<file path="src/rtl/midi_parameter_transmitter.sv">
// Parameter-change detector feeding a MIDI Control Change transmitter.
// One CC message per changed field, 8N1 serial, lowest field index first.

package MIDI;
    localparam logic [7:0] CONTROL_CHANGE = 8'hB0;
    localparam logic [6:0] TEMPO          = 7'd20;
    localparam logic [6:0] UNISON         = 7'd21;
    localparam logic [6:0] ATTACK         = 7'd73;
    localparam logic [6:0] DECAY          = 7'd75;
    localparam logic [6:0] SUSTAIN        = 7'd79;
    localparam logic [6:0] RELEASE        = 7'd72;
    localparam logic [6:0] VOLUME         = 7'd7;
endpackage

package PARAMETER;
    localparam int FIELD_COUNT = 7;

    typedef struct packed {
        logic [6:0] tempo;
        logic [6:0] unison_detune;
        logic [6:0] attack_time;
        logic [6:0] decay_time;
        logic [6:0] sustain_level;
        logic [6:0] release_time;
        logic [6:0] volume;
    } parameter_t;
endpackage

module midi_parameter_transmitter #(
    parameter logic [3:0] CHANNEL      = 4'd0,
    parameter int         CLKS_PER_BIT = 1600
) (
    input  logic                  clock_50_000_000,
    input  logic                  reset,
    input  PARAMETER::parameter_t parameters,
    input  logic                  dump,
    output logic                  midi_tx,
    output logic                  busy
);

    localparam int NF = PARAMETER::FIELD_COUNT;
    localparam int CW = (CLKS_PER_BIT > 1) ? $clog2(CLKS_PER_BIT) : 1;
    localparam logic [CW-1:0] LAST_CLK = CW'(CLKS_PER_BIT - 1);

    localparam logic [1:0] IDLE  = 2'd0;
    localparam logic [1:0] START = 2'd1;
    localparam logic [1:0] DATA  = 2'd2;
    localparam logic [1:0] STOP  = 2'd3;

    logic [1:0]    state;
    logic [CW-1:0] clk_cnt;
    logic [2:0]    bit_idx;
    logic [1:0]    byte_idx;
    logic [6:0]    tx_value;
    logic [6:0]    tx_ctrl;

    logic [6:0]    field         [NF];
    logic [6:0]    snapshot      [NF];
    logic [6:0]    snapshot_next [NF];
    logic [NF-1:0] pending;
    logic [NF-1:0] pending_next;

    logic [2:0]    sel;
    logic          has_pending;
    logic          latch;
    logic          bit_end;
    logic [7:0]    tx_byte;

    // Flatten the bundle into an indexable list in priority order.
    always_comb begin
        field[0] = parameters.tempo;
        field[1] = parameters.unison_detune;
        field[2] = parameters.attack_time;
        field[3] = parameters.decay_time;
        field[4] = parameters.sustain_level;
        field[5] = parameters.release_time;
        field[6] = parameters.volume;
    end

    function automatic logic [6:0] ctrl_of(input logic [2:0] idx);
        logic [6:0] c;
        c = MIDI::VOLUME;
        unique case (idx)
            3'd0:    c = MIDI::TEMPO;
            3'd1:    c = MIDI::UNISON;
            3'd2:    c = MIDI::ATTACK;
            3'd3:    c = MIDI::DECAY;
            3'd4:    c = MIDI::SUSTAIN;
            3'd5:    c = MIDI::RELEASE;
            default: c = MIDI::VOLUME;
        endcase
        return c;
    endfunction

    // Pick the lowest-index pending field.
    always_comb begin
        sel = 3'd0;
        for (int i = NF - 1; i >= 0; i--) begin
            if (pending[i]) begin
                sel = 3'(i);
            end
        end
        has_pending = |pending;
        latch       = (state == IDLE) && has_pending;
    end

    // Latched field's snapshot takes its current value, so its own
    // compare below sees no difference on the latch edge.
    always_comb begin
        for (int i = 0; i < NF; i++) begin
            if (latch && (sel == 3'(i))) begin
                snapshot_next[i] = field[i];
            end else begin
                snapshot_next[i] = snapshot[i];
            end
            pending_next[i] = (pending[i] & ~(latch && (sel == 3'(i))))
                            | dump
                            | (field[i] != snapshot_next[i]);
        end
    end

    // Byte currently being framed: status, controller, value.
    always_comb begin
        tx_byte = {1'b0, tx_value};
        unique case (byte_idx)
            2'd0:    tx_byte = MIDI::CONTROL_CHANGE | {4'h0, CHANNEL};
            2'd1:    tx_byte = {1'b0, tx_ctrl};
            default: tx_byte = {1'b0, tx_value};
        endcase
    end

    assign bit_end = (clk_cnt == LAST_CLK);

    // Track what was last sent and which fields still owe a message.
    always_ff @(posedge clock_50_000_000 or posedge reset) begin
        if (reset) begin
            for (int i = 0; i < NF; i++) begin
                snapshot[i] <= '0;
            end
            pending <= '0;
        end else begin
            for (int i = 0; i < NF; i++) begin
                snapshot[i] <= snapshot_next[i];
            end
            pending <= pending_next;
        end
    end

    // Serial framer: start, 8 data bits LSB first, stop; three bytes.
    always_ff @(posedge clock_50_000_000 or posedge reset) begin
        if (reset) begin
            state    <= IDLE;
            clk_cnt  <= '0;
            bit_idx  <= '0;
            byte_idx <= '0;
            tx_value <= '0;
            tx_ctrl  <= '0;
            midi_tx  <= 1'b1;
        end else begin
            unique case (state)
                IDLE: begin
                    if (has_pending) begin
                        tx_value <= field[sel];
                        tx_ctrl  <= ctrl_of(sel);
                        byte_idx <= 2'd0;
                        clk_cnt  <= '0;
                        midi_tx  <= 1'b0;
                        state    <= START;
                    end
                end
                START: begin
                    if (bit_end) begin
                        clk_cnt <= '0;
                        bit_idx <= 3'd0;
                        midi_tx <= tx_byte[0];
                        state   <= DATA;
                    end else begin
                        clk_cnt <= clk_cnt + 1'b1;
                    end
                end
                DATA: begin
                    if (bit_end) begin
                        clk_cnt <= '0;
                        if (bit_idx == 3'd7) begin
                            midi_tx <= 1'b1;
                            state   <= STOP;
                        end else begin
                            bit_idx <= bit_idx + 3'd1;
                            midi_tx <= tx_byte[bit_idx + 3'd1];
                        end
                    end else begin
                        clk_cnt <= clk_cnt + 1'b1;
                    end
                end
                STOP: begin
                    if (bit_end) begin
                        clk_cnt <= '0;
                        if (byte_idx != 2'd2) begin
                            byte_idx <= byte_idx + 2'd1;
                            midi_tx  <= 1'b0;
                            state    <= START;
                        end else begin
                            state <= IDLE;
                        end
                    end else begin
                        clk_cnt <= clk_cnt + 1'b1;
                    end
                end
                default: begin
                    state <= IDLE;
                end
            endcase
        end
    end

    // Busy reflects the previous cycle's framer and queue state.
    always_ff @(posedge clock_50_000_000 or posedge reset) begin
        if (reset) begin
            busy <= 1'b0;
        end else begin
            busy <= (state != IDLE) | (|pending);
        end
    end

endmodule

</file>
<file path="config.mk">
export PLATFORM = asap7
export DESIGN_NAME = midi_parameter_transmitter
export DESIGN_NICKNAME = d
export VERILOG_FILES = /design/src/rtl/midi_parameter_transmitter.sv
export SDC_FILE = /design/constraint.sdc
export NUM_CORES = 1
export LEC_CHECK = 0
export BUFFER_PORTS_ARGS = -buffer_cell BUFx2_ASAP7_75t_R
export CAP_MARGIN = 30
export CORE_ASPECT_RATIO = 1.75
export CORE_MARGIN = 2.5
export CORE_UTILIZATION = 38
export CORNER = WC
export CTS_CLUSTER_DIAMETER = 25
export DETAILED_ROUTE_END_ITERATION = 12
export GPL_TIMING_DRIVEN = 0
export PLACE_DENSITY = 0.61
export SLEW_MARGIN = 5
export SYNTH_ARGS = -nofsm -noshare
export SYNTH_HDL_FRONTEND = slang
export SYNTH_SLANG_ARGS = --single-unit
</file>
<file path="constraint.sdc">
# times in ps, capacitances in fF
create_clock -name clock_50_000_000 -period 740 [get_ports clock_50_000_000]
set_input_delay 74 -clock clock_50_000_000 [delete_from_list [all_inputs] [get_ports clock_50_000_000]]
set_output_delay 74 -clock clock_50_000_000 [all_outputs]
set_load 5 [all_outputs]
</file>
## After elaboration in Yosys (flattened, before gate mapping)

Index checks and enable logic that the tools add are counted.
Widths: inputs -> output; s select.

| cells by class | value |
|---|---|
| $add $sub $neg | 3 |
| magnitude comparators | 2 |
| eq/ne operators | 27 |
| multiplexer cells | 46 |
| bitwise gates (word level) | 30 |
| reduce and logical (&&, ||, !) cells | 21 |

Operators by type and width:

| operator | count |
|---|---|
| $mux 7 | 9 |
| $ne 7x7->1 | 7 |
| $pmux 7 s6 | 1 |
| $mux 3 | 10 |
| $mux 11 | 2 |
| $pmux 11 s2 | 1 |
| $bmux 7 s3 | 1 |
| $mux 2 | 8 |
| $ne 2x2->1 const B | 8 |
| $pmux 8 s2 | 1 |
| $or 1x1->1 | 15 |
| $eq 3x3->1 const B | 4 |
| $add 11x1->11 const B | 1 |
| $eq 11x11->1 const B | 1 |
| $reduce_and 5->1 | 2 |
| $logic_and 1x1->1 | 8 |
| $mux 1 | 8 |
| $pmux 2 s4 | 1 |
| $reduce_and 4->1 | 2 |
| $and 1x1->1 | 7 |
| $not 1->1 | 7 |
| $reduce_or 7->1 | 1 |
| $eq 3x2->1 const B | 2 |
| $pmux 3 s2 | 1 |
| other kinds (16) | 21 |

| word-level totals | value |
|---|---|
| register bits after elaboration | 90 |
| bits of input ports | 52 |
| output and inout bits | 2 |
| word-level logic and storage cells | 145 |

## Depth between registers and ports, before layout

| logic depth | value |
|---|---|
| word-level depth | 13 |
| depth in mapped cells | 9 |
| mapped depth without buffers | 6 |

## Least setup slack after synthesis

Ideal clock, no wire load.

| timing path | value |
|---|---|
| path type | flip-flop to flip-flop |
| from | register clk_cnt[2] |
| to | register bit_idx[1] |
| setup time | 10.8 ps |
| data arrival time | 502.6 ps |
| data required time | 729.2 ps |
| path slack | 226.5 ps |
| cell stages (with the launch flop) | 7 |
| path buffers | 0 |
| period minus slack after synthesis | 513.5 ps |
| cells stage by stage | DFFASRHQNx1 OR4x2 OR3x1 OR5x2 OR4x1 OR3x1 AND3x2 |

| on the way | value |
|---|---|
| longest elaborated chain between the ends | 3 |
| elaborated cells on any way between the ends | 4 |
| classes of those cells | 3 x eq/ne; 1 x reduce/logical |

RTL lines:

| element | line | RTL |
|---|---|---|
| from (decl) | 51 | `logic [CW-1:0] clk_cnt;` |
| from (signal assigned) | 178 | `clk_cnt <= clk_cnt + 1'b1;` |
| from (signal assigned) | 192 | `clk_cnt <= clk_cnt + 1'b1;` |
| from (signal assigned) | 206 | `clk_cnt <= clk_cnt + 1'b1;` |
| $eq 11x11->1 * | 132 | `assign bit_end = (clk_cnt == LAST_CLK);` |
| $ne 2x2->1 (no source line) | -- |  |
| $reduce_and 4->1 (no source line) * | -- |  |
| to (signal assigned) | 188 | `bit_idx <= bit_idx + 3'd1;` |
| to (decl) | 52 | `logic [2:0] bit_idx;` |

Every way passes the cells marked *; elsewhere a longest branch is shown, timed or not.
A chain may end at the register's enable or synchronous reset.

==> impl_metrics.ini <==
[setup_path]
crit_end = snapshot[5]$_DFF_PP0_
critPathKind = register to register
r2r_end = snapshot[5]$_DFF_PP0_
path_depth = 9
r2r_setup_slack_ps = 194
reg2reg_depth = 9
crit_slowest_cell = DFFASRHQNx1
critPathLaunch = pending[3]$_DFF_PP0_
crit_required_ps = 809
slowest_delay_ps = 124
critPathLaunchType = register
cp_data_arrival_time_ps = 615
r2r_start = pending[3]$_DFF_PP0_
crit_chain = AND4x1 -> INVx1 -> OR3x1 -> BUFx2 -> OR2x2 -> BUFx2 -> BUFx2 -> NAND2x1 -> OA21x2
crit_path_end_kind = register
path_common_cell = BUFx2
critPathTopFamily = simple AND/OR/NAND/NOR gates
cp.buffers_inverters = 4
crit_fanout = 10

[cts]
clk_pin_slew_ps = 39
clockBufferDepth = 2
cts_resized = 0
cts-root-buf = BUFx4
clock-sinks = 88
cts_inserted_buffers = 9
htreeDepth = 3
cts_tree = built
clock_latency_ps = 96

[global_route]
overflow = 0
grt.m4_usage_pct = 1.735
grt_pass1_vias = 5395
grt_max_degree = 36
globalRoutem3Util_pct = 14.05
grt_usage_pct = 5.880
grt.busiest_layer = M3
grt_pass1_wl_mm = 2.806
grtUsagem2_pct = 9.807

[layout]
final_nets = 751
final_cells = 841
nFillCells = 1047
area_growth_syn_to_layout_pct = 18.25
drive_gt1_share_pct = 29.45
n_antenna_cell = 0

[yosys]
yosysSeqAreaShare_pct = 43.33
yosys_warnings = 1
synth.avg_cell_area_um2 = 0.1413
netlist_instances = 545
syn_area_um2 = 77.00
async_flop_share_pct = 100.0
synth_cell_type_count = 33
synth_ff_type = DFFASRHQNx1
ys_ff_latch = 88

[worst_hold_path]
hold_depth = 2
min_path_type = input port to register

[power]
p_leak_uw = 0.9534
power_density_nw_per_um2 = 1764
ir_worst_vdd_uv = 799.4
power_uw = 160.6

[detailed_routing]
vias_per_cell = 6.757
final_antenna_net_count = 0
drc = 0
drt-total-wl_mm = 1.802
dr.pass1.iters = 3
routedWlPerCell_um = 2.143
first_iter_violations = 135
vias = 5683

[sta]
worst_slack_ps = 193.9
tightest_slew_ps = 122.1
min_period_ps = 546.1
skew_ps = 7.232
holdWs_ps = 9.590
drv_slew = 0
setup_viol = 0
grt_setup_unrepaired = false
maxSlewHeadroom_pct = 61.85
hold_viol = 0
finalSetupTns_ps = 0
period_share_pct = 73.80
fmax_ghz = 1.831

[floorplanning]
die_h_um = 23.83
initial_utilization_pct = 38.65
dieArea_um2 = 375.6
core_um2 = 199.2
die_w_um = 15.76
io_pins = 54
placementRows = 69

[flow_run]
max_cap_violations = 0

[placed_design]
dp_hpwl_mm = 1.461
dp_cells = 825
place_congestion = 0.5754
port_buffers = 53
dp_worst_setup_slack_ps = 201.9

[outcome]
status = finished clean
## worst register-to-register path, stage by stage, from the launching register on
cell         delay (ps)
DFFASRHQNx1         124
AND4x1               77
INVx1                25
OR3x1                48
BUFx2                45
OR2x2                42
BUFx2                44
BUFx2                57
NAND2x1              25
OA21x2               35
## routing by layer
metal	vias up	share of wire, %	routed length [µm]
M1	2139	-	-
M2	3259	31	551
M3	237	58	1044
M4	48	5.9	107
M5	0	5.5	99
M6	0	0	0
M7	-	0	0
## logic make-up after synthesis
kind of cell / Yosys count / synth area share [%]
compound gates: 182 / 24.84
simple gates: 170 / 20.20
flops: 88 / 43.33
buf+inv: 76 / 5.738
xor+xnor: 28 / 5.832
other cells: 1 / 0.05681
## state kept, by name (all words and copies together), names as in the netlist
register  cells
snapshot     49
bit_idx       3
byte_idx      2
state         2
tx_ctrl       5
busy          1
midi_tx       1
clk_cnt      11
pending       7
tx_value      7
## timing repair
| action | CTS | global route |
|---|---|---|
| setup buffers | 0 | 0 |
| hold buffers | 1 | 0 |
| endpoints found under the setup margin | 0 | 0 |
| hold endpoints to repair | 23 | 0 |
## area by class of cell
class | count | area (µm²) | area share, %
buffer | 35 | 2.624 | 2.882
inverter | 41 | 1.837 | 2.018
clock inverter | 2 | 0.1604 | 0.1761
clock buffer | 13 | 1.443 | 1.585
multi-input combinational | 380 | 39.18 | 43.03
sequential | 88 | 33.36 | 36.64
timing repair buffer | 56 | 4.578 | 5.028
tap | 138 | 4.024 | 4.420
tie | 88 | 3.849 | 4.227
## synthesized netlist by cell type, types with 4 or more instances
library cell / count / share of area, %
AND5x1: 4 / 0.61
AND4x1: 7 / 0.93
NAND2x1: 31 / 3.5
AO21x1: 94 / 11
AOI21x1: 4 / 0.61
AO221x1: 15 / 2.8
AND2x2: 16 / 1.8
AND3x1: 29 / 3.3
AO22x1: 7 / 1.2
OA211x2: 20 / 3.0
OAI22x1: 4 / 0.76
OR4x1: 6 / 0.80
OA21x2: 19 / 2.5
INVx1: 41 / 2.3
NOR2x1: 46 / 5.2
OR2x2: 8 / 0.91
BUFx2: 34 / 3.2
OR3x1: 14 / 1.6
XOR2x2: 16 / 3.3
XNOR2x2: 12 / 2.5
OAI21x1: 10 / 1.5
DFFASRHQNx1: 88 / 43
## through the flow
step,area (µm²),util (%)
finish,91.05,45.71
global route,91.05,45.71
CTS,91.05,45.71
detailed placement,89.38,44.87
global placement,88.69,44.53
floorplan,80.80,-
## where the power goes
group	internal, µW	switching (µW)	total [µW]
sequential	71.4	1.44	73.0
combinational	10.9	11.9	23.6
clock	28.1	35.8	64.0
## worst min path at each step
stage | startpoint | end | slack, ps
2_1_floorplan | tx_ctrl[2]$_DFFE_PP0P_ | tx_ctrl[2]$_DFFE_PP0P_ | 79
3_3_place_gp | tx_ctrl[2]$_DFFE_PP0P_ | tx_ctrl[2]$_DFFE_PP0P_ | 83
3_5_place_dp | tx_ctrl[2]$_DFFE_PP0P_ | tx_ctrl[2]$_DFFE_PP0P_ | 83
4_1_cts | parameters[29] | snapshot[29]$_DFF_PP0_ | 5
5_1_grt | parameters[28] | snapshot[28]$_DFF_PP0_ | 1
6_report | parameters[29] | snapshot[29]$_DFF_PP0_ | 10
## cells in the final DEF, fill, tap and decap left out, types with 3 or more instances in the layout
cell type    netlist  layout
AND3x1            29      29
NAND2x1           31      31
AO21x1            94      94
AOI21x1            4       4
BUFx2             34      90
OR2x2              8       8
AOI22x1            3       3
XOR2x2            16      16
AND4x1             7       7
NOR2x1            46      46
AO221x1           15      15
BUFx4              0       9
OR5x2              3       3
XNOR2x2           12      12
INVx1             41      40
AND2x2            16      16
OR4x1              6       6
DFFASRHQNx1       88      88
OR3x1             14      14
OA21x2            19      19
OAI22x1            4       4
OAI21x1           10      10
AND5x1             4       4
AO22x1             7       7
TIEHIx1            1      88
OA211x2           20      20
(Power assumes the default switching activity.)
